## src/rtl/seven_seg_scanner.sv

```systemverilog
// Scan controller for a 4-digit common-anode display: rotates the active-low anode
// select, supplies the matching nibble, and swaps in new ALU data only at frame starts.
module seven_seg_scanner #(
   parameter int REFRESH_DIV  = 100000,
   parameter int BLANK_CYCLES = 1000
) (
   input  logic       clk,
   input  logic       rst_n,
   input  logic       en,
   input  logic       load,
   input  logic [7:0] y_in,
   input  logic [3:0] op_in,
   output logic [3:0] anode,
   output logic [3:0] digit_val,
   output logic       frame_tick,
   output logic       pending
);

   localparam int              CNT_W     = $clog2(REFRESH_DIV);
   localparam logic [CNT_W-1:0] CNT_LAST  = CNT_W'(REFRESH_DIV - 1);
   localparam logic [CNT_W-1:0] BLANK_VAL = CNT_W'(BLANK_CYCLES);

   logic [CNT_W-1:0] div_cnt_reg, div_cnt_next;
   logic [1:0]       idx_reg, idx_next;
   logic [7:0]       shadow_y_reg, active_y_reg;
   logic [3:0]       shadow_op_reg, active_op_reg;
   logic             pending_reg, pending_next;
   logic [3:0]       anode_reg, anode_next;
   logic [3:0]       digit_reg, digit_next;
   logic             frame_tick_reg;

   logic slot_end;
   logic frame_end;
   logic frame_start;
   logic blank;

   assign slot_end    = (div_cnt_reg == CNT_LAST);
   assign frame_end   = slot_end && (idx_reg == 2'd3);
   assign frame_start = (idx_reg == 2'd0) && (div_cnt_reg == '0);

   // Slot and digit-index counters
   always_comb begin
      div_cnt_next = div_cnt_reg + 1'b1;
      idx_next     = idx_reg;
      if (slot_end) begin
         div_cnt_next = '0;
         idx_next     = idx_reg + 2'd1;
      end
   end

   always_ff @(posedge clk or negedge rst_n) begin
      if (!rst_n) begin
         div_cnt_reg <= '0;
         idx_reg     <= 2'd0;
      end else begin
         div_cnt_reg <= div_cnt_next;
         idx_reg     <= idx_next;
      end
   end

   // A load coinciding with the frame edge still commits the older shadow contents.
   always_comb begin
      pending_next = pending_reg;
      if (load)
         pending_next = 1'b1;
      else if (frame_end)
         pending_next = 1'b0;
   end

   always_ff @(posedge clk or negedge rst_n) begin
      if (!rst_n) begin
         shadow_y_reg  <= 8'h00;
         shadow_op_reg <= 4'h0;
         active_y_reg  <= 8'h00;
         active_op_reg <= 4'h0;
         pending_reg   <= 1'b0;
      end else begin
         if (load) begin
            shadow_y_reg  <= y_in;
            shadow_op_reg <= op_in;
         end
         if (frame_end && pending_reg) begin
            active_y_reg  <= shadow_y_reg;
            active_op_reg <= shadow_op_reg;
         end
         pending_reg <= pending_next;
      end
   end

   generate
      if (BLANK_CYCLES == 0) begin : g_no_blank
         assign blank = 1'b0;
      end else begin : g_blank
         assign blank = (div_cnt_reg < BLANK_VAL);
      end
   endgenerate

   // Each anode bit is low only for its own index, so at most one digit is ever driven.
   generate
      for (genvar gi = 0; gi < 4; gi++) begin : g_anode
         assign anode_next[gi] = ~(en && !blank && (idx_reg == 2'(gi)));
      end
   endgenerate

   always_comb begin
      digit_next = 4'h0;
      case (idx_reg)
         2'd0:    digit_next = active_op_reg;
         2'd1:    digit_next = 4'h0;
         2'd2:    digit_next = active_y_reg[3:0];
         default: digit_next = active_y_reg[7:4];
      endcase
   end

   always_ff @(posedge clk or negedge rst_n) begin
      if (!rst_n) begin
         anode_reg      <= 4'b1111;
         digit_reg      <= 4'h0;
         frame_tick_reg <= 1'b0;
      end else begin
         anode_reg      <= anode_next;
         digit_reg      <= digit_next;
         frame_tick_reg <= frame_start;
      end
   end

   assign anode      = anode_reg;
   assign digit_val  = digit_reg;
   assign frame_tick = frame_tick_reg;
   assign pending    = pending_reg;

endmodule

```

## config.mk

```make
export PLATFORM = ihp-sg13g2
export DESIGN_NAME = seven_seg_scanner
export DESIGN_NICKNAME = d
export VERILOG_FILES = /design/src/rtl/seven_seg_scanner.sv
export SDC_FILE = /design/constraint.sdc
export NUM_CORES = 1
export LEC_CHECK = 0
export BUFFER_PORTS_ARGS = -buffer_cell sg13g2_buf_2
export CAP_MARGIN = 20
export CORE_MARGIN = 20
export CORE_UTILIZATION = 30
export DETAILED_ROUTE_END_ITERATION = 10
export PLACE_DENSITY = 0.59
export SLEW_MARGIN = 20
export SYNTH_ARGS = -nofsm -noshare
export SYNTH_HDL_FRONTEND = slang
export SYNTH_SLANG_ARGS = --single-unit
```

## constraint.sdc

```tcl
create_clock -name clk -period 1.83 [get_ports clk]
set_input_delay 0.183 -clock clk [delete_from_list [all_inputs] [get_ports clk]]
set_output_delay 0.183 -clock clk [all_outputs]
set_load 0.02 [all_outputs]
```

After elaboration in Yosys (flattened, before gate mapping) --
Cells that the tools add are included.
Word-level totals: bits in registers 53, output and inout bits 10, logic and storage cells 37
Cells by class: reductions and logical operators 12, equal/unequal tests 4, magnitude comparators 1, bitwise operators 4, muxes and demuxes 4, add/subtract/negate cells 2
Operator list (number):
- 17-bit by 1-bit adder with 17-bit output (second input constant) | 1
- 17-bit equality test (second input constant) | 1
- 17-bit logical NOT | 1
- 17-bit by 10-bit < comparator with 1-bit output (second input constant) | 1
- 17-bit two-way mux | 1
- 4-bit case mux with 3 select lines | 1
- 1-bit logical AND | 8
- 2-bit equality test (second input constant) | 2
- 1-bit NOT | 4
- 2-bit by 1-bit adder with 2-bit output (second input constant) | 1
- 2-bit by 1-bit equality test with 1-bit output (second input constant) | 1
- 2-bit logical NOT | 1
- 1-bit two-way mux | 2
- 2-bit nonzero test | 1
- 1-bit logical NOT | 1

Depth between registers and ports, before layout --
Gate-level depths: netlist of the first run.
word-level depth 5, gate-level depth with buffers 5, gate-level depth less buffers 4

Least setup slack after synthesis of the first run --
No wires, ideal clock.
path kind register to register, from reg div_cnt_reg[1], to reg active_op_reg[0], stages on the path, launching flop included 6, library setup time 0.118 ns, slack 0.560 ns, period minus slack after synthesis 1.270 ns, data required time 1.712 ns, arrival 1.152 ns, path through dfrbpq_1 nand4_1 or4_1 or4_2 buf_8 mux2_1
Between the ends: longest elaborated chain between the ends 3
RTL lines:
- start, declared | RTL line 23 | logic [CNT_W-1:0] div_cnt_reg, div_cnt_next;
- start signal, assigned | RTL line 56 | div_cnt_reg <= div_cnt_next;
- 17-bit equality test | RTL line 37 | assign slot_end = (div_cnt_reg == CNT_LAST);
- 1-bit logical AND | RTL line 38 | assign frame_end = slot_end && (idx_reg == 2'd3);
- 1-bit logical AND | RTL line 82 | if (frame_end && pending_reg) begin
- end signal, assigned | RTL line 84 | active_op_reg <= shadow_op_reg;
- end, declared | RTL line 26 | logic [3:0] shadow_op_reg, active_op_reg;
No other way between the ends. A chain may end at the register's enable or synchronous reset.

Worst setup path after layout of the first run --
from reg div_cnt_reg[0], to reg active_op_reg[1]
The elaborated chain is that of the path after synthesis.

==> results of run 1 <==
[cell families (layout without fill, tap and decap cells)]
logic type / Yosys count / after routing / synth area share [%]
AND/OR/NAND/NOR: 59 / 59 / 13.9
flip-flops: 53 / 53 / 64.3
multiplexers: 24 / 24 / 10.9
XOR/XNOR: 17 / 17 / 6.11
buffers and inverters: 14 / 59 / 2.47
AO/OA/AOI/OAI: 10 / 10 / 2.29
[final cells by class]
| type | count | share of cell area [%] |
|---|---|---|
| flip-flops and latches | 53 | 58.3 |
| multi-input cells | 110 | 30.1 |
| repair buffers | 37 | 7.05 |
| clock buffers | 9 | 2.93 |
| inverters | 10 | 1.22 |
| clock inverters | 3 | 0.367 |
[final timing paths]
kind | from | to
worst max-delay path | div_cnt_reg[0]$_DFF_PN0_ | active_op_reg[1]$_DFFE_PN0P_
worst min-delay path | op_in[1] | shadow_op_reg[1]$_DFFE_PN0P_
worst max register to register | div_cnt_reg[0]$_DFF_PN0_ | active_op_reg[1]$_DFFE_PN0P_
worst min register to register | active_y_reg[7]$_DFFE_PN0P_ | digit_val[3]$_DFF_PN0_
max in group asynchronous | rst_n | div_cnt_reg[12]$_DFF_PN0_
min in group asynchronous | rst_n | pending$_DFFE_PN0P_
[layer usage]
layer   share of wire [%]  up-vias
Metal1                  -      748
Metal2                 55      577
Metal4              0.052        0
Metal5                  0        -
Metal3                 45        2
[worst reg2reg max path, stage delays in order (launching register included)]
cell,delay (ns)
dfrbpq_1,0.25
nand4_1,0.26
or4_1,0.30
or4_2,0.27
buf_1,0.21
mux2_2,0.18
[metrics by stage]
stage,utilization (%),cells
floorplan,-,177
finish,35.1,222
detailed placement,34.0,210
CTS,35.1,222
global route,35.1,222
global placement,34.0,210
[layout by cell type, fill, tap and decap left out, types with 5 or more instances in the layout]
cell type and instances:
o21ai_1 5, nor4_1 5, mux2_1 22, dfrbpq_1 53
buf_2 25, nand4_1 7, buf_1 12, buf_4 9
nand2_1 6, nor3_1 6, xnor2_1 15, inv_1 13
nor2_1 12, and2_1 6, nand3_1 8
[report_power, final]
| part | total (W) | internal (W) | switching (W) |
|---|---|---|---|
| registers | 0.00158 | 0.00157 | 0.00000877 |
| logic | 0.0000490 | 0.0000260 | 0.0000230 |
| clock network | 0.000421 | 0.000186 | 0.000234 |
==> flow_metrics.tcl, run 1 <==
set metrics [dict create \
    gr-usage-metal3_pct 5.65 \
    hpwl_um 4410 \
    avgSynthCellArea_um2 22.8 \
    syn_nets 193 \
    leakage_nw 531 \
    io_buffers 25 \
    wire_per_inst_um 25.8 \
    drv_fanout 0 \
    grt_pass1_wl_um 9300 \
    netlist_instances 177 \
    placed_area_mm2 0.00431 \
    ys_types 25 \
    synth_top_area_cell "dfrbpq_1" \
    post-route-period-util_pct 87.2 \
    drt-metal2-wl_um 3160 \
    numCtsBuffers 9 \
    relSlewSlack_pct 86.1 \
    fin_nets 237 \
    core_area_mm2 0.0127 \
    criticalPathCategory "register to register" \
    hp-class "primary input to register" \
    synth.most_common_cell "dfrbpq_1" \
    fin_setup_tns_ns 0 \
    cp_slowest_cell "or4_1" \
    dr_wl_metal4_um 3 \
    routabilityCongestion 0.476 \
    cp.arrival_ns 1.71 \
    drv_cap 0 \
    io_pins 26 \
    maxSlewViolCount 0 \
    worstSkewPairLatency_ns 0.23 \
    path_cells "nand4_1, or4_1, or4_2, buf_1, mux2_2" \
    synthTopCellsByArea "dfrbpq_1 64%, mux2_1 9.9%, xnor2_1 5.4%, nor2_1 2.2%, nand4_1 1.9%" \
    first_iter_violations 36 \
    irDropWorstVdd_uv 5550 \
    yosysTopAreaCellShare_pct 64.3 \
    ff_latch_area_mm2 0.00260 \
    setup_viol 0 \
    path_clk_slew_ns 0.05 \
    cpPeakStageDelay_ns 0.30 \
    postCtsHoldBufs 0 \
    min_path_cells 2 \
    metal2_usage_pct 8.78 \
    syn_area_mm2 0.00404 \
    crit_path_max_fanout 8 \
    crit_buf_inv 1 \
    hold_ws_ns 0.138 \
    power.total_w 0.00205 \
    path_delay_family "simple AND/OR/NAND/NOR gates" \
    clockBufferDepth 2 \
    cts_tree "built" \
    yosysWarningCount 1 \
    outcome "completed" \
    grt_usage_pct 3.52 \
    grt_use_metal4_pct 0 \
    antenna_found_initial 0 \
    start_util_pct 31.8 \
    htreeDepth 3 \
    power_density_mw_per_mm2 460 \
    cts_setup_buffers 0 \
    drt-pass1-iter-count 3 \
    min_period_ns 1.60 \
    skew_ns 0.00625 \
    nFillCells 813 \
    die-area_mm2 0.0243 \
    wirelength_um 5740 \
    synth_ff_type "dfrbpq_1" \
    hold_violations 0 \
    area.growth.synth_to_final_pct 10.3 \
    grt_max_degree 9 \
    avgViaCountPerCell 5.98 \
    root_buffer "buf_4" \
    route.detailed.drc 0 \
    drive_gt1_share_pct 17.1 \
    antenna_cells 0 \
    vias 1327 \
    dp_slack_ns 0.269 \
    fin_area_mm2 0.00445 \
    rsz0062_at_grt "false" \
    grt-ovfl-total 0 \
    r2r_cells 5 \
    dieWidth_um 156 \
    cp_num_cells 5 \
    wl_metal3_um 2570 \
    clkSinkCount 53 \
    crit_required_ns 1.95 \
    yosys-top-cells-count "53 x dfrbpq_1, 22 x mux2_1, 15 x xnor2_1, 12 x nor2_1, 10 x inv_1" \
    rows 29 \
    die_h_um 156 \
    ys_seq_elements 53 \
    postRouteAntennaNets 0 \
    timing_worst_slew_pin_value_ns 0.348 \
    setup.worst_path.start_class "register" \
    largest_reg_flops 17 \
    reg2reg_setup_slack_ns 0.23 \
    grt_pass1_vias 1516 \
    fin_ws_ns 0.234 \
    seq_area_frac_synth_pct 64.3 \
    top_usage_layer "Metal2" \
    multiInputGateArea_mm2 0.00134 \
    end_kind "register" \
    post_cts_resized 0 \
    n_tap_cell 0 \
    fmax_mhz 627 \
]
(Power assumes the default switching activity.)
==> run 2, diff against run 1 <==
BUFFER_PORTS_ARGS = not set   (was -buffer_cell sg13g2_buf_2)
DONT_BUFFER_PORTS = 1   (was not set)
PLACE_DENSITY = 0.57   (was 0.59)
==> run 2 against run 1 <==
Against the previous run:
- utilization down 2.2 points
- clock-buffer cell count unchanged
- register-to-register slack improved by 0.11 ns
- sequential cell count unchanged
- final area fell by 6.4%
- routed wire length is 1.4% lower
- worst setup slack improved by 0.11 ns
- via count decreased by 6.9%
- non-clock buffer count is 33 lower
- first-iteration DRC count is 19% lower
- sequential power about the same
- cell count is 15% lower
- critical path type unchanged
- largest cell class unchanged
- highest routed layer unchanged
==> flow_metrics.tcl, run 2 (synthesis results as in run 1) <==
set metrics [dict create \
    outcome "completed" \
    seqPwrFrac_pct 78.2 \
    hpwl_um 4030 \
    postCtsHoldBufs 0 \
    avgViaCountPerCell 6.53 \
    die_h_um 156 \
    vias 1235 \
    power_density_mw_per_mm2 485 \
    layout_common_cells "53 x dfrbpq_1, 22 x mux2_1, 15 x xnor2_1, 13 x inv_1, 12 x nor2_1" \
    crit_path_max_fanout 8 \
    post-route-period-util_pct 81.3 \
    layout_commonest_cell "dfrbpq_1" \
    grt_max_degree 54 \
    wire_per_inst_um 29.9 \
    die-area_mm2 0.0243 \
    hold_ws_ns 0.0519 \
    route.detailed.drc 0 \
    crit_buf_inv 1 \
    cp.arrival_ns 1.61 \
    p_sw_w 0.000247 \
    area.growth.synth_to_final_pct 3.28 \
    drv_fanout 0 \
    n_tap_cell 0 \
    internal_power_w 0.00177 \
    grt_usage_pct 3.45 \
    fin_nets 204 \
    antenna_found_initial 0 \
    irDropWorstVdd_uv 4270 \
    setup.worst_path.start_class "register" \
    htreeDepth 3 \
    drv_cap 0 \
    fin_cells 189 \
    timing_worst_slew_pin_value_ns 0.332 \
    postLayoutCoreUtil_pct 32.9 \
    root_buffer "buf_4" \
    core_area_mm2 0.0127 \
    path_cells "nand4_1, or4_1, or4_2, buf_2, mux2_2" \
    rows 29 \
    io_pins 26 \
    postRouteAntennaNets 0 \
    hold_violations 0 \
    cp_slowest_cell "or4_1" \
    grt_pass1_wl_um 8890 \
    io_buffers 0 \
    maxSlewViolCount 0 \
    first_iter_violations 29 \
    switching_share_pct 12.2 \
    post_cts_resized 0 \
    crit_required_ns 1.95 \
    placed_cells 177 \
    power.total_w 0.00202 \
    clockPowerShare_pct 20.9 \
    clockBufferDepth 2 \
    largest_reg_flops 17 \
    worstSkewPairLatency_ns 0.23 \
    dieWidth_um 156 \
    min_period_ns 1.49 \
    fin_setup_tns_ns 0 \
    drt-pass1-iter-count 4 \
    cts_setup_buffers 0 \
    wirelength_um 5660 \
    fmax_mhz 672 \
    p_comb_share_pct 0.9 \
    grt-ovfl-total 0 \
    drive_gt1_share_pct 7.41 \
    clkSinkCount 53 \
    path_delay_family "simple AND/OR/NAND/NOR gates" \
    skew_ns 0.00532 \
    end_kind "register" \
    numCtsBuffers 9 \
    criticalPathCategory "register to register" \
    leakage_nw 548 \
    relSlewSlack_pct 86.8 \
    antenna_cells 0 \
    rsz0062_at_grt "false" \
    path_clk_slew_ns 0.05 \
    setup_viol 0 \
    cts_tree "built" \
    start_util_pct 31.8 \
    routabilityCongestion 0.477 \
    hp-class "primary input to asynchronous set/reset pin" \
    cpPeakStageDelay_ns 0.29 \
    grt_pass1_vias 1346 \
]
[run 2: cell types whose count changed in the layout (fill, tap and decap cells not counted), sizes merged]
cell / previous run / this run
buf: 46 / 13
[run 2: path summary, 6_finish.rpt]
check | start | endpoint | slack [ns] | depth (start not counted)
worst max-delay path | div_cnt_reg[3]$_DFF_PN0_ | active_op_reg[2]$_DFFE_PN0P_ | 0.34 | 5
worst min-delay path | rst_n | div_cnt_reg[8]$_DFF_PN0_ | 0.05 | 0
worst max register to register | div_cnt_reg[3]$_DFF_PN0_ | active_op_reg[2]$_DFFE_PN0P_ | 0.34 | 5
worst min register to register | active_y_reg[6]$_DFFE_PN0P_ | digit_val[2]$_DFF_PN0_ | 0.30 | 2
max in group asynchronous | rst_n | shadow_y_reg[4]$_DFFE_PN0P_ | 1.74 | 0
min in group clk | load | pending$_DFFE_PN0P_ | 0.06 | 2
[run 2: power groups by stage]
stage | combinational, W | sequential (W) | clock [W]
global placement | 0.0000178 | 0.00160 | 0
CTS | 0.0000180 | 0.00158 | 0.000443
global route | 0.0000194 | 0.00158 | 0.000485
floorplan | 0.0000192 | 0.00160 | 0
detailed placement | 0.0000183 | 0.00160 | 0
finish | 0.0000181 | 0.00158 | 0.000422
[run 2: cell type report]
| cell class | instances | area [um2] |
|---|---|---|
| clock buffer | 9 | 131 |
| clock inverter | 3 | 16.3 |
| fill | 807 | 8510 |
| inverter | 10 | 54.4 |
| multi-input combinational | 110 | 1340 |
| sequential | 53 | 2600 |
| timing repair buffer | 4 | 30.8 |
[run 2: worst register-to-register path: cells and delay by family (launching register included)]
family	cells	stage delay [ns]
AND/OR/NAND/NOR	3	0.81
multiplexers	1	0.16
buffers and inverters	1	0.16
flip-flops	1	0.24
[run 2: per-layer routing]
layer   global-route usage, %  vias to the layer above  routed length, um
Metal1                      -                      679                  -
Metal3                   5.72                        6               2700
Metal4                      0                        0                 50
Metal2                   8.38                      550               2910
Metal5                      0                        -                  0
[run 2: stage by stage]
step,setup slack (ns),instance area [um2]
4_1_cts,0.323,4170
5_1_grt,0.235,4170
6_report,0.343,4170
3_5_place_dp,0.342,4020
3_3_place_gp,0.366,4020
2_1_floorplan,0.560,4040
==> run 3, diff against run 2 <==
PLACE_DENSITY = 0.59   (was 0.57)
clock period = 1.3 ns   (was 1.83 ns; I/O delays follow)
==> run 3 against run 2 <==
Against the previous run:
- the run now ends with hold timing unresolved
- worst hold slack worse by 0.054 ns
- final area increased by 7.4%
- power is 42% higher
- cell count is 13% higher
- clock-buffer cell count unchanged
- clock power increased by 41%
- die area did not move
- maximum frequency grew 23%
- sequential power grew 41%
==> flow_metrics.tcl, run 3 (synthesis results as in run 1) <==
set metrics [dict create \
    outcome "finished with violations" \
    violations "hold timing" \
    vias 1309 \
    path_clk_slew_ns 0.05 \
    maxSlewViolCount 0 \
    hpwl_um 4150 \
    hold_ws_ns -0.00201 \
    end_kind "register" \
    grt-ovfl-total 0 \
    hp-class "primary input to asynchronous set/reset pin" \
    cp.arrival_ns 1.33 \
    placed_area_mm2 0.00414 \
    grt_usage_pct 3.52 \
    drt-pass1-iter-count 4 \
    cts_setup_buffers 0 \
    avgViaCountPerCell 6.12 \
    first_iter_violations 72 \
    io_pins 26 \
    relSlewSlack_pct 91.3 \
    io_buffers 0 \
    drv_cap 0 \
    drv_fanout 0 \
    wirelength_um 5890 \
    leakage_nw 535 \
    crit_buf_inv 1 \
    criticalPathCategory "register to register" \
    ff_latch_area_mm2 0.00260 \
    root_buffer "buf_4" \
    start_util_pct 31.8 \
    cp_slowest_cell "or4_2" \
    rsz0062_at_grt "false" \
    htreeDepth 3 \
    cts_tree "built" \
    area.growth.synth_to_final_pct 10.9 \
    route.detailed.drc 0 \
    routabilityCongestion 0.476 \
    fin_area_mm2 0.00448 \
    reg2reg_setup_slack_ns 0.09 \
    drive_gt1_share_pct 7.48 \
    min_period_ns 1.21 \
    fin_nets 229 \
    irDropWorstVdd_uv 5730 \
    nFillCells 799 \
    fmax_mhz 827 \
    layout_commonest_cell "dfrbpq_1" \
    skew_ns 0.00505 \
    antenna_cells 0 \
    clockBufferDepth 2 \
    grt_pass1_wl_um 9150 \
    antenna_found_initial 0 \
    crit_required_ns 1.42 \
    n_tap_cell 0 \
    numCtsBuffers 9 \
    postLayoutCoreUtil_pct 35.3 \
    hold_violations 8 \
    core_area_mm2 0.0127 \
    fin_setup_tns_ns 0 \
    postRouteAntennaNets 0 \
    power.total_w 0.00287 \
    post-route-period-util_pct 93.0 \
    grt_pass1_vias 1433 \
    layout_common_cells "52 x dfrbpq_1, 22 x mux2_1, 17 x buf_1, 15 x xnor2_1, 13 x inv_1" \
    largest_reg_flops 17 \
    setup.worst_path.start_class "register" \
    multiInputGateArea_mm2 0.00135 \
    die_h_um 156 \
    setup_viol 0 \
    cpPeakStageDelay_ns 0.26 \
    wire_per_inst_um 27.5 \
    path_delay_family "simple AND/OR/NAND/NOR gates" \
    dieWidth_um 156 \
    die-area_mm2 0.0243 \
    grt_max_degree 54 \
    clkSinkCount 53 \
    timing_worst_slew_pin_value_ns 0.218 \
    crit_path_max_fanout 5 \
    rows 29 \
    power_density_mw_per_mm2 640 \
    worstSkewPairLatency_ns 0.23 \
    path_cells "nand4_1, or4_1, or4_2, buf_1, mux2_1" \
]
[run 3: changes by cell type in the layout (fill, tap and decap cells not counted)]
cell,before,now
buf_1,3,17
buf_2,1,0
buf_8,0,1
dfrbpq_1,53,52
dfrbpq_2,0,1
dlygate4sd3_1,0,11
nor4_1,5,4
nor4_2,0,1
[run 3: layout make-up]
class,instances,area share (%)
inverters,10,1.22
flip-flops and latches,53,58.0
clock buffers,9,2.92
clock inverters,3,0.365
repair buffers,29,7.29
multi-input cells,110,30.2
[run 3: final timing paths]
path,startpoint,endpoint,depth (start not counted)
worst max-delay path,div_cnt_reg[16]$_DFF_PN0_,active_y_reg[3]$_DFFE_PN0P_,5
worst min-delay path,rst_n,div_cnt_reg[8]$_DFF_PN0_,0
worst max register to register,div_cnt_reg[16]$_DFF_PN0_,active_y_reg[3]$_DFFE_PN0P_,5
worst min register to register,div_cnt_reg[13]$_DFF_PN0_,div_cnt_reg[13]$_DFF_PN0_,1
max in group asynchronous,rst_n,shadow_op_reg[3]$_DFFE_PN0P_,0
min in group clk,y_in[5],shadow_y_reg[5]$_DFFE_PN0P_,1
[run 3: layer usage]
layer | routed length (um) | GRT usage (%) | vias up | share of wire (%)
Metal1 | - | - | 732 | -
Metal2 | 3340 | 9.05 | 575 | 57
Metal3 | 2540 | 5.46 | 2 | 43
Metal4 | 5 | 0 | 0 | 0.085
Metal5 | 0 | 0 | - | 0
[run 3: through the flow]
stage          setup WS (ns)  cells  hold slack [ns]
6_report              0.0904    214         -0.00201
5_1_grt               0.0107    214        0.0000658
4_1_cts               0.0772    203          0.00102
3_5_place_dp           0.104    191            0.258
3_3_place_gp           0.122    191            0.259
2_1_floorplan         0.0299    177            0.227
[run 3: report_power, final]
part	internal (W)	switching, W
clock	0.000262	0.000333
sequential	0.00221	0.0000128
combinational	0.0000398	0.00000648
[run 3: what timing repair did]
| item | CTS | global route |
|---|---|---|
| endpoints found under the setup margin | 0 | 3 |
| hold endpoints to repair | 0 | 11 |
| hold buffers | 0 | 11 |
| resized for setup | 0 | 2 |
[run 3: worst register-to-register path, stage delays in order, from the launching register on]
cell and delay [ns]:
dfrbpq_1 0.22, nand4_1 0.13, or4_1 0.21, or4_2 0.26
buf_1 0.12, mux2_1 0.14
